<file path="src/rtl/universal_shift_register.sv">
// WIDTH-bit universal shift register: parallel load, logical shifts with serial in,
// rotates and clear, plus a saturating shift counter for SIPO/PISO framing.
module universal_shift_register #(
  parameter int               WIDTH       = 8,
  parameter logic [WIDTH-1:0] RESET_VALUE = '0
) (
  input  logic                         clk,
  input  logic                         rst,
  input  logic                         en,
  input  logic [2:0]                   mode,
  input  logic [WIDTH-1:0]             d,
  input  logic                         sin_l,
  input  logic                         sin_r,
  output logic [WIDTH-1:0]             q,
  output logic                         sout_msb,
  output logic                         sout_lsb,
  output logic [$clog2(WIDTH+1)-1:0]   shift_count,
  output logic                         count_done
);

  localparam int             CW        = $clog2(WIDTH + 1);
  localparam logic [CW-1:0]  COUNT_MAX = CW'(WIDTH);

  typedef enum logic [2:0] {
    MODE_HOLD  = 3'b000,
    MODE_LOAD  = 3'b001,
    MODE_SHL   = 3'b010,
    MODE_SHR   = 3'b011,
    MODE_ROL   = 3'b100,
    MODE_ROR   = 3'b101,
    MODE_CLEAR = 3'b110,
    MODE_RSVD  = 3'b111
  } mode_t;

  logic [WIDTH-1:0] q_p0;
  logic [CW-1:0]    count_p0;
  logic [WIDTH-1:0] q_nxt;
  logic [CW-1:0]    count_nxt;

  // Count sticks at WIDTH so count_done stays asserted while extra shifts run.
  function automatic logic [CW-1:0] sat_inc(input logic [CW-1:0] c);
    return (c == COUNT_MAX) ? c : c + CW'(1);
  endfunction

  always_comb begin
    q_nxt     = q_p0;
    count_nxt = count_p0;
    if (en) begin
      case (mode_t'(mode))
        MODE_LOAD: begin
          q_nxt     = d;
          count_nxt = '0;
        end
        MODE_SHL: begin
          q_nxt     = {q_p0[WIDTH-2:0], sin_l};
          count_nxt = sat_inc(count_p0);
        end
        MODE_SHR: begin
          q_nxt     = {sin_r, q_p0[WIDTH-1:1]};
          count_nxt = sat_inc(count_p0);
        end
        MODE_ROL: begin
          q_nxt     = {q_p0[WIDTH-2:0], q_p0[WIDTH-1]};
          count_nxt = sat_inc(count_p0);
        end
        MODE_ROR: begin
          q_nxt     = {q_p0[0], q_p0[WIDTH-1:1]};
          count_nxt = sat_inc(count_p0);
        end
        MODE_CLEAR: begin
          q_nxt     = RESET_VALUE;
          count_nxt = '0;
        end
        default: begin
          q_nxt     = q_p0;
          count_nxt = count_p0;
        end
      endcase
    end
  end

  // Stage p0: register bank and shift counter
  always_ff @(posedge clk) begin
    if (rst) begin
      q_p0     <= RESET_VALUE;
      count_p0 <= '0;
    end else begin
      q_p0     <= q_nxt;
      count_p0 <= count_nxt;
    end
  end

  assign q           = q_p0;
  assign sout_msb    = q_p0[WIDTH-1];
  assign sout_lsb    = q_p0[0];
  assign shift_count = count_p0;
  assign count_done  = (count_p0 == COUNT_MAX);

endmodule
</file>
<file path="config.mk">
export PLATFORM = ihp-sg13g2
export DESIGN_NAME = universal_shift_register
export DESIGN_NICKNAME = d
export VERILOG_FILES = /design/src/rtl/universal_shift_register.sv
export SDC_FILE = /design/constraint.sdc
export NUM_CORES = 1
export LEC_CHECK = 0
export BUFFER_PORTS_ARGS = -buffer_cell sg13g2_buf_1
export CAP_MARGIN = 20
export CORE_AREA = 20 20 83 86
export DETAILED_ROUTE_END_ITERATION = 10
export DIE_AREA = 0 0 103 106
export GPL_ROUTABILITY_DRIVEN = 0
export HOLD_SLACK_MARGIN = 0.12
export PLACE_DENSITY = 0.78
export SLEW_MARGIN = 5
export SYNTH_ARGS = -nofsm -noshare
export SYNTH_HDL_FRONTEND = slang
export SYNTH_SLANG_ARGS = --single-unit
</file>
<file path="constraint.sdc">
create_clock -name clk -period 0.9 [get_ports clk]
set_input_delay 0.135 -clock clk [delete_from_list [all_inputs] [get_ports clk]]
set_output_delay 0.135 -clock clk [all_outputs]
set_load 0.005 [all_outputs]
</file>
== Word-level counts from Yosys, hierarchy flattened ==
Cells that the tools add are included.

* Flip-flop bits (word level): 12
* Input bits: 16
* Output and inout port bits: 15
* Word-level logic and storage cells: 20

* Add/subtract/negate cells: 1
* Eq/ne operators: 8
* Multiplexer cells: 3
* Reduce and logical (&&, ||, !) cells: 6

{| class="wikitable"
|+ Operators by type and width
! kind !! number
|-
| 8-bit case mux with 6 select lines || 1
|-
| 3-bit == test (second input constant) || 3
|-
| 4-bit case mux with 2 select lines || 1
|-
| 3-bit by 2-bit == test with 1-bit output (second input constant) || 2
|-
| 6-bit nonzero test || 1
|-
| 4-bit by 1-bit adder with 4-bit output (second input constant) || 1
|-
| 4-bit == test (second input constant) || 1
|-
| 4-bit two-way mux || 1
|-
| 4-bit OR reduction || 1
|-
| 3-bit by 1-bit == test with 1-bit output (second input constant) || 1
|-
| 3-bit AND reduction || 1
|-
| 2-bit != test (second input constant) || 1
|-
| 2-bit AND reduction || 1
|-
| 2-bit nonzero test || 1
|-
| 2-bit OR reduction || 1
|}

== Longest topological paths before layout ==
Gate-level depths: netlist (run 1).

* Word-level depth: 4
* Depth in mapped cells: 7
* Depth with buffers taken out: 4

== Worst setup path before layout (run 1) ==
OpenSTA, ideal clock, no wires.

* Path type: input-to-reg
* From: in mode[0]
* To: reg q_p0[4], in the netlist q[4]
* Setup time: 123 ps
* Arrival: 713 ps
* Required time: 777 ps
* Slack: 64 ps
* Cell stages on the path: 7
* Path buffers: 3
* Cells stage by stage: buf_8 > or3_1 > and3_1 > buf_8 > buf_16 > o21ai_1 > a21oi_1

* Cells in the longest elaborated chain, start to end: 3
* Elaborated cells between the ends (all ways): 9
* Those cells by class: eq/ne (6); mux (1); reduce/logical (2)

{| class="wikitable"
|+ RTL lines
! what !! RTL line !! source
|-
| start, declared || 10 || <nowiki>input logic [2:0] mode,</nowiki>
|-
| 3-bit == test, or another cell as far along || 49 || <nowiki>case (mode_t'(mode))</nowiki>
|-
| 6-bit nonzero test (no line) || -- ||
|-
| 2-bit AND reduction (no line) || -- ||
|-
| end signal, assigned || 88 || <nowiki>q_p0 <= q_nxt;</nowiki>
|-
| end, declared || 35 || <nowiki>logic [WIDTH-1:0] q_p0;</nowiki>
|}

Several ways; a longest one is shown, not always the timed one.
A chain may end at the register's enable or synchronous reset.

== Worst setup path after layout (run 1) ==
* From: reg count_p0[3], in the netlist shift_count[3]
* To: out count_done

* Cells in the longest elaborated chain, start to end: 1

{| class="wikitable"
|+ RTL lines
! what !! RTL line !! source
|-
| start, declared || 36 || <nowiki>logic [CW-1:0] count_p0;</nowiki>
|-
| start signal, assigned || 89 || <nowiki>count_p0 <= count_nxt;</nowiki>
|-
| 4-bit == test || 97 || <nowiki>assign count_done = (count_p0 == COUNT_MAX);</nowiki>
|-
| end, declared || 18 || <nowiki>output logic count_done</nowiki>
|}

Every way passes these cells.

==> results.cfg, run 1 <==
[setup_path]
regToRegSetupSlack_ns = 0.10
crit_fanout = 4
crit_family = flip-flops
cp-start-kind = flop
cpMaxStageDelayCell = dfrbpq_1
slowest_delay_ns = 0.23
cp.arrival_ns = 0.74
cp.required_ns = 0.76
cp.depth = 3
critPathKind = flop to primary output
r2r-start = shift_count[1]
path_cells = inv_1 -> nor4_2 -> buf_1
reg2reg_depth = 4
rr_endpoint = shift_count[3]
crit_buf_inv = 2
crit_path_end_kind = primary output

[routing]
drtIter0Drc = 71
routed-via-count = 981
firstDrtPassIters = 4
drt-wirelength-per-cell_um = 21.6
via_per_inst = 5.67
drt_wl_total_um = 3730
antenna_left = 0
drc = 0

[cells_and_area]
regArea_um2 = 588
drive_gt1_share_pct = 6.36
multi_input_area_um2 = 885
fillers = 234
n_antenna_cell = 0
area_growth_pct = 23.7
num-nets-final = 191

[clock_tree]
clkTransAtPathRegs_ns = 0.07
htree_levels = 1
cts_inserted_buffers = 3
cts_setup_buffers = 0
clock_sinks = 12
clock-root-buffer = buf_2
cts_tree = done
cts_buffer_depth = 2
clock_latency_ns = 0.17

[synth]
synthFlopType = dfrbpq_1
yosysMostFrequentCell = a21oi_1
syn_area_per_cell_um2 = 15.5
synthTopCellsByArea = dfrbpq_1, mux2_1, a21oi_1, o21ai_1, buf_16
synth_seq_cells = 12
synthTopCellsByCount = a21oi_1, dfrbpq_1, o21ai_1
synth_top_area_cell = dfrbpq_1
ys_seq_area_share_pct = 34.5
synth_top_area_share_pct = 34.5
yosysWarnings = 1
netlist_area_um2 = 1700
ys_types = 28
syn_inst = 110

[pwr]
vdd_drop_max_uv = 4940
power_w = 0.00119
power_density_nw_per_um2 = 565
p_leak_nw = 110

[grt]
grt_max_degree = 9
grt-ovfl-total = 0
grt_usage_pct = 4.86
antenna_found_initial = 0
grt_pass1_wl_um = 5960
grt_pass1_vias = 952

[timing]
hold_viol_final = 0
min_period_ns = 0.877
slew_headroom_pct = 92.1
worst_pin_slew_ns = 0.199
skew_ns = 0.00454
hold_ws_ns = 0.193
final_max_slew_viol_count = 0
finalSetupViolations = 0
period_share_pct = 97.4
fmax_mhz = 1140
drv_fanout = 0

[placed_design]
dp_hpwl_um = 3030
io_buffers = 30

[min_path]
min_to = shift_count[1]
hp-class = input port to flop
min_delay_path_depth = 3
min_from = rst

[floorplan]
start_util_pct = 45.1
coreArea_um2 = 3770
die_area_um2 = 10900
io-pin-count = 31
die_x_um = 103
taps = 0
fp.dieH_um = 106
num_rows = 16

[job]
maxCapViolCount = 0

[run_status]
status = completed
[sequential cells by signal, indices dropped and copies added (netlist names)]
signal and count:
q 8, shift_count 4
[power by group]
group / internal (W) / switching, W / total (W)
Sequential: 0.000754 / 0.0000243 / 0.000778
Combinational: 0.000117 / 0.000117 / 0.000234
Clock: 0.0000670 / 0.000110 / 0.000177
Total: 0.000938 / 0.000251 / 0.00119
[worst max path at each step]
stage,startpoint,end,slack (ns)
CTS,shift_count[3],count_done,0.02
finish,shift_count[3],count_done,0.02
floorplan,mode[0],q[4],0.06
global route,shift_count[3],count_done,-0.04
global placement,mode[1],shift_count[3],-0.07
detailed placement,mode[1],shift_count[3],-0.12
[final cells by class]
class	count	share of cell area, %
repair buffers	59	22.8
clock buffers	3	1.29
flip-flops and latches	12	27.9
inverters	7	1.81
tie cells	12	4.14
multi-input cells	80	42.1
[cell usage in the layout, fill, tap and decap left out, drive strengths merged, types with 4 or more instances in the layout]
cell / count
buf: 61
a21oi: 16
o21ai: 12
dfrbpq: 12
tiehi: 12
mux2: 11
inv: 7
a22oi: 6
nand2: 6
nand3: 4
nor2: 4
[worst reg2reg max path, stage by stage, from the launching register on]
cell and delay, ns:
dfrbpq_1 0.27, nand3_1 0.14, nor2_1 0.08, nand4_1 0.12
o21ai_1 0.06
[per-layer routing]
layer / track usage (%) / wire (um) / vias up
Metal3: 6.19 / 1450 / 23
Metal1: - / - / 523
Metal4: 0.138 / 98 / 0
Metal2: 14.4 / 2190 / 435
Metal5: 0 / 0 / -
[cells by family (layout without fill, tap and decap cells)]
family / Yosys count / after routing / synth area share (%)
multiplexers: 11 / 11 / 11.7
AO/OA/AOI/OAI: 36 / 36 / 20.5
XOR/XNOR: 1 / 1 / 0.853
other: 1 / 12 / 0.426
buffers and inverters: 17 / 69 / 13.6
AND/OR/NAND/NOR: 32 / 32 / 18.3
flip-flops: 12 / 12 / 34.5
[metrics by stage]
| stage | cell area, um2 | TNS, ns | util (%) | cells | worst slack [ns] |
|---|---|---|---|---|---|
| 3_5_place_dp | 2050 | -0.769 | 54.3 | 169 | -0.116 |
| 6_report | 2100 | 0 | 55.8 | 173 | 0.0235 |
| 4_1_cts | 2090 | 0 | 55.4 | 173 | 0.0208 |
| 5_1_grt | 2100 | -0.0359 | 55.8 | 173 | -0.0359 |
| 2_1_floorplan | 1780 | 0 | - | 121 | 0.0638 |
| 3_3_place_gp | 2050 | -0.438 | 54.3 | 169 | -0.0724 |
[timing repair]
item	4_1_cts	5_1_grt
resized for setup	0	2
setup endpoints to repair	0	2
endpoints found under the hold margin	1	0
hold buffers	1	0
Power figures use the tool's default switching activity.
==> inputs of run 2 (changes only) <==
--- a/config.mk
+++ b/config.mk
@@ -13,6 +13,7 @@
 export GPL_ROUTABILITY_DRIVEN = 0
 export HOLD_SLACK_MARGIN = 0.12
 export PLACE_DENSITY = 0.78
+export SETUP_SLACK_MARGIN = 0.05
 export SLEW_MARGIN = 5
 export SYNTH_ARGS = -nofsm -noshare
 export SYNTH_HDL_FRONTEND = slang
==> run 2 against run 1 <==
Effect of this change: maximum frequency rose by 3.4%; clock skew rose by 0.0013 ns; combinational power is 6% higher; sequential power is essentially flat; global-route usage is 0.096 points higher; critical endpoint is now shift_count[1]; cell count grew 5.8%; final area is 4.4% higher; clock power barely moved.
==> results.cfg, run 2 (synthesis results as in run 1) <==
[run_status]
status = completed

[routing]
drc = 0
routed-via-count = 1030
drt-wirelength-per-cell_um = 21.5
antenna_left = 0
via_per_inst = 5.63
drt_wl_total_um = 3940
firstDrtPassIters = 4
drtIter0Drc = 69
metal4_length_um = 113
wirelength_metal2_um = 2300
top_layer = Metal4
dr_wl_metal3_um = 1530

[timing]
hold_ws_ns = 0.206
fin_ws_ns = 0.0521
rsz0062_at_grt = yes
skew_ns = 0.00585
tns_ns = 0
slew_headroom_pct = 92.0
worst_pin_slew_ns = 0.201
period_share_pct = 94.2
hold_viol_final = 0
fmax_mhz = 1180
finalSetupViolations = 0
final_max_slew_viol_count = 0
drv_fanout = 0
min_period_ns = 0.848

[grt]
grt_pass1_vias = 946
grt_usage_pct = 4.95
grt-ovfl-total = 0
grt_pass1_wl_um = 6070
grt_max_degree = 9
antenna_found_initial = 0

[pwr]
power_density_nw_per_um2 = 549
vdd_drop_max_uv = 5890
p_leak_nw = 107

[placed_design]
place_inst = 169
io_buffers = 30
place_ws_ns = -0.116
dp_hpwl_um = 3030

[floorplan]
fp.dieH_um = 106
io-pin-count = 31
taps = 0
start_util_pct = 45.1
die_area_um2 = 10900
num_rows = 16
die_x_um = 103
coreArea_um2 = 3770

[clock_tree]
clock-root-buffer = buf_2
clock_latency_ns = 0.17
cts_buffer_depth = 2
cts_inserted_buffers = 3
clkTransAtPathRegs_ns = 0.07
cts_tree = done
clock_sinks = 12
htree_levels = 1

[setup_path]
crit_path_end_kind = flop
cp.required_ns = 0.94
critPathKind = input port to flop
cp.arrival_ns = 0.89
cp-start-kind = input port
crit_fanout = 8

[job]
maxCapViolCount = 0

[cells_and_area]
final_cell_mix = buf_1, a21oi_1, o21ai_1, tiehi, mux2_1
final_common_cell = buf_1
area_growth_pct = 29.1
num-nets-final = 201
largest_register_ffs = 8
final_core_util_pct = 58.2
drive_gt1_share_pct = 10.4
fillers = 227
final_cells = 183
regArea_um2 = 597
multi_input_area_um2 = 885
n_antenna_cell = 0

[min_path]
hp-class = input port to flop
-- run 2: cell types whose count changed in the layout (fill, tap and decap cells not counted), sizes merged --
cell,change
buf,+10
-- run 2: per-layer routing --
layer,global-route usage (%),vias to the layer above
Metal5,0,-
Metal4,0.138,0
Metal3,6.22,29
Metal2,14.8,460
Metal1,-,541
-- run 2: where the power goes --
| part | internal (W) | switching, W | total, W |
|---|---|---|---|
| combinational | 0.000125 | 0.000124 | 0.000249 |
| clock | 0.0000670 | 0.000111 | 0.000178 |
| sequential | 0.000757 | 0.0000228 | 0.000780 |
| total | 0.000950 | 0.000258 | 0.00121 |
-- run 2: final timing paths --
| path | startpoint | endpoint | slack, ns | cells after the start |
|---|---|---|---|---|
| setup / recovery | mode[1] | shift_count[1] | 0.05 | 6 |
| hold / removal | rst | shift_count[1] | 0.21 | 3 |
| setup reg to reg | shift_count[1] | shift_count[3] | 0.10 | 5 |
| hold reg to reg | shift_count[0] | shift_count[0] | 0.34 | 2 |
-- run 2: metrics by stage --
| stage | cell area [um2] | power, W |
|---|---|---|
| 2_1_floorplan | 1780 | 0.000950 |
| 3_3_place_gp | 2050 | 0.00101 |
| 3_5_place_dp | 2050 | 0.00102 |
| 4_1_cts | 2110 | 0.00119 |
| 5_1_grt | 2200 | 0.00126 |
| 6_report | 2200 | 0.00121 |
-- run 2: repair_timing --
action                     4_1_cts  5_1_grt
hold endpoints to repair         1        0
gates resized for setup          3        6
pin swaps                        0        4
setup buffers                    0       10
setup endpoints to repair        1        5
hold buffers                     1        0
-- run 2: cell type report --
cell class,count,area share (%)
clock buffers,3,1.24
inverters,7,1.82
tie cells,12,3.96
repair buffers,69,25.5
multi-input cells,80,40.3
flip-flops and latches,12,27.2
-- run 2: critical path, cell delays in order --
cell     delay, ns
buf_1         0.13
buf_2         0.16
nor2b_1       0.05
a22oi_1       0.18
a21oi_1       0.13
o21ai_1       0.11
==> inputs of run 3 (changes only) <==
--- a/config.mk
+++ b/config.mk
@@ -8,11 +8,12 @@
 export BUFFER_PORTS_ARGS = -buffer_cell sg13g2_buf_1
 export CAP_MARGIN = 20
 export CORE_AREA = 20 20 83 86
+export CTS_BUF_LIST = sg13g2_buf_4 sg13g2_buf_8
 export DETAILED_ROUTE_END_ITERATION = 10
 export DIE_AREA = 0 0 103 106
 export GPL_ROUTABILITY_DRIVEN = 0
 export HOLD_SLACK_MARGIN = 0.12
-export PLACE_DENSITY = 0.78
+export PLACE_DENSITY = 0.7
 export SETUP_SLACK_MARGIN = 0.05
 export SLEW_MARGIN = 5
 export SYNTH_ARGS = -nofsm -noshare
==> run 3 against run 2 <==
Effect of this change: non-clock buffer count fell by 12; cell count is 6.6% lower; clock-buffer cell count unchanged; critical path depth unchanged.
==> results.cfg, run 3 (synthesis results as in run 1) <==
[run_status]
status = completed

[pwr]
p_leak_nw = 113
vdd_drop_max_uv = 5610
power_density_nw_per_um2 = 589

[cells_and_area]
n_antenna_cell = 0
largest_register_ffs = 8
drive_gt1_share_pct = 12.3
fillers = 221
area_growth_pct = 24.8
final_core_util_pct = 56.3
finalInstanceArea_um2 = 2120
num-nets-final = 189
final_common_cell = buf_1
regArea_um2 = 595
multi_input_area_um2 = 885
final_cell_mix = buf_1, a21oi_1, o21ai_1, tiehi

[setup_path]
cp-startpoint = mode[1]
path_cells = buf_1 -> xor2_1 -> buf_2 -> nand2_1 -> or4_1 -> o21ai_1
cp.arrival_ns = 0.85
r2r-start = q[7]
crit_path_end = shift_count[1]
cp.depth = 6
regToRegSetupSlack_ns = 0.12
rr_endpoint = q[6]
crit_fanout = 5
cpMaxStageDelayCell = or4_1
cp.required_ns = 0.93
crit_family = simple AND/OR/NAND/NOR gates
crit_buf_inv = 2
crit_path_end_kind = flop
slowest_delay_ns = 0.19
reg2reg_depth = 4
critPathKind = input port to flop
cp-start-kind = input port

[timing]
worst_pin_slew_ns = 0.188
drv_fanout = 0
finalSetupViolations = 0
fmax_mhz = 1220
hold_viol_final = 0
slew_headroom_pct = 92.5
min_period_ns = 0.820
final_max_slew_viol_count = 0
skew_ns = 0.000212
hold_ws_ns = 0.232
fin_ws_ns = 0.0796
rsz0062_at_grt = yes
period_share_pct = 91.2

[grt]
grt_max_degree = 9
grt-ovfl-total = 0
antenna_found_initial = 0
grt_usage_pct = 5.00
grt_pass1_vias = 982
grt_pass1_wl_um = 5980

[min_path]
hp-class = input port to flop
min_from = rst

[clock_tree]
cts_inserted_buffers = 3
clkTransAtPathRegs_ns = 0.04
clock-root-buffer = buf_4
htree_levels = 1
cts_tree = done
clock_sinks = 12
clock_latency_ns = 0.17
cts_buffer_depth = 2

[placed_design]
postPlaceCellArea_um2 = 2030
place_ws_ns = -0.113
dp_hpwl_um = 3040
io_buffers = 30

[routing]
routed-via-count = 948
antenna_left = 0
firstDrtPassIters = 4
drt_wl_total_um = 3710
drc = 0
drtIter0Drc = 50
via_per_inst = 5.54
drt-wirelength-per-cell_um = 21.7

[floorplan]
start_util_pct = 45.1
io-pin-count = 31
num_rows = 16
die_area_um2 = 10900
die_x_um = 103
taps = 0
fp.dieH_um = 106
coreArea_um2 = 3770

[job]
maxCapViolCount = 0
==> run 3: changes by cell type in the layout (fill, tap and decap cells not counted) <==
cell      change
inv_2         -1
dfrbpq_1      +1
buf_4         +2
buf_2         +2
buf_1        -16
dfrbpq_2      -1
inv_1         +1
==> run 3: layout make-up <==
cell class,count,share of cell area [%]
Sequential cell,12,28.0
Multi-Input combinational cell,80,41.7
Tie cell,12,4.10
Inverter,7,1.79
Timing Repair Buffer,57,22.4
Clock buffer,3,2.05
==> run 3: worst min path at each step <==
stage	to	slack, ns	cells after the start
after floorplan	shift_count[0]	0.19	1
after global placement	shift_count[0]	0.28	2
after detailed placement	shift_count[0]	0.29	2
after CTS	shift_count[1]	0.21	3
after global routing	shift_count[1]	0.22	3
final	shift_count[1]	0.23	3
==> run 3: what timing repair did <==
item / in CTS / in global routing
setup endpoints to repair: 1 / 11
setup buffers: 0 / 1
resized for setup: 4 / 5
hold buffers: 1 / 0
pin swaps: 0 / 2
endpoints found under the hold margin: 1 / 0
==> run 3: metrics by stage <==
step | setup TNS (ns) | power [W] | std cells
after floorplan | 0 | 0.000950 | 121
after global placement | -0.752 | 0.00101 | 166
after detailed placement | -1.04 | 0.00102 | 166
after CTS | 0 | 0.00126 | 170
after global routing | 0 | 0.00131 | 171
final | 0 | 0.00125 | 171
==> run 3: power by group <==
group          internal, W  switching [W]  total (W)
Combinational     0.000117       0.000114   0.000230
Sequential        0.000761      0.0000249   0.000786
Clock             0.000123       0.000113   0.000236
==> run 3: metal layers <==
layer   vias to the layer above  wire, um  global-route usage (%)
Metal1                      518         -                       -
Metal4                        0        57                       0
Metal2                      414      2110                    14.6
Metal3                       16      1540                    6.62
Metal5                        -         0                       0
==> run 3: worst min-delay path: stages <==
cell and delay, ns:
buf_1 0.06, or4_1 0.10, o21ai_1 0.06
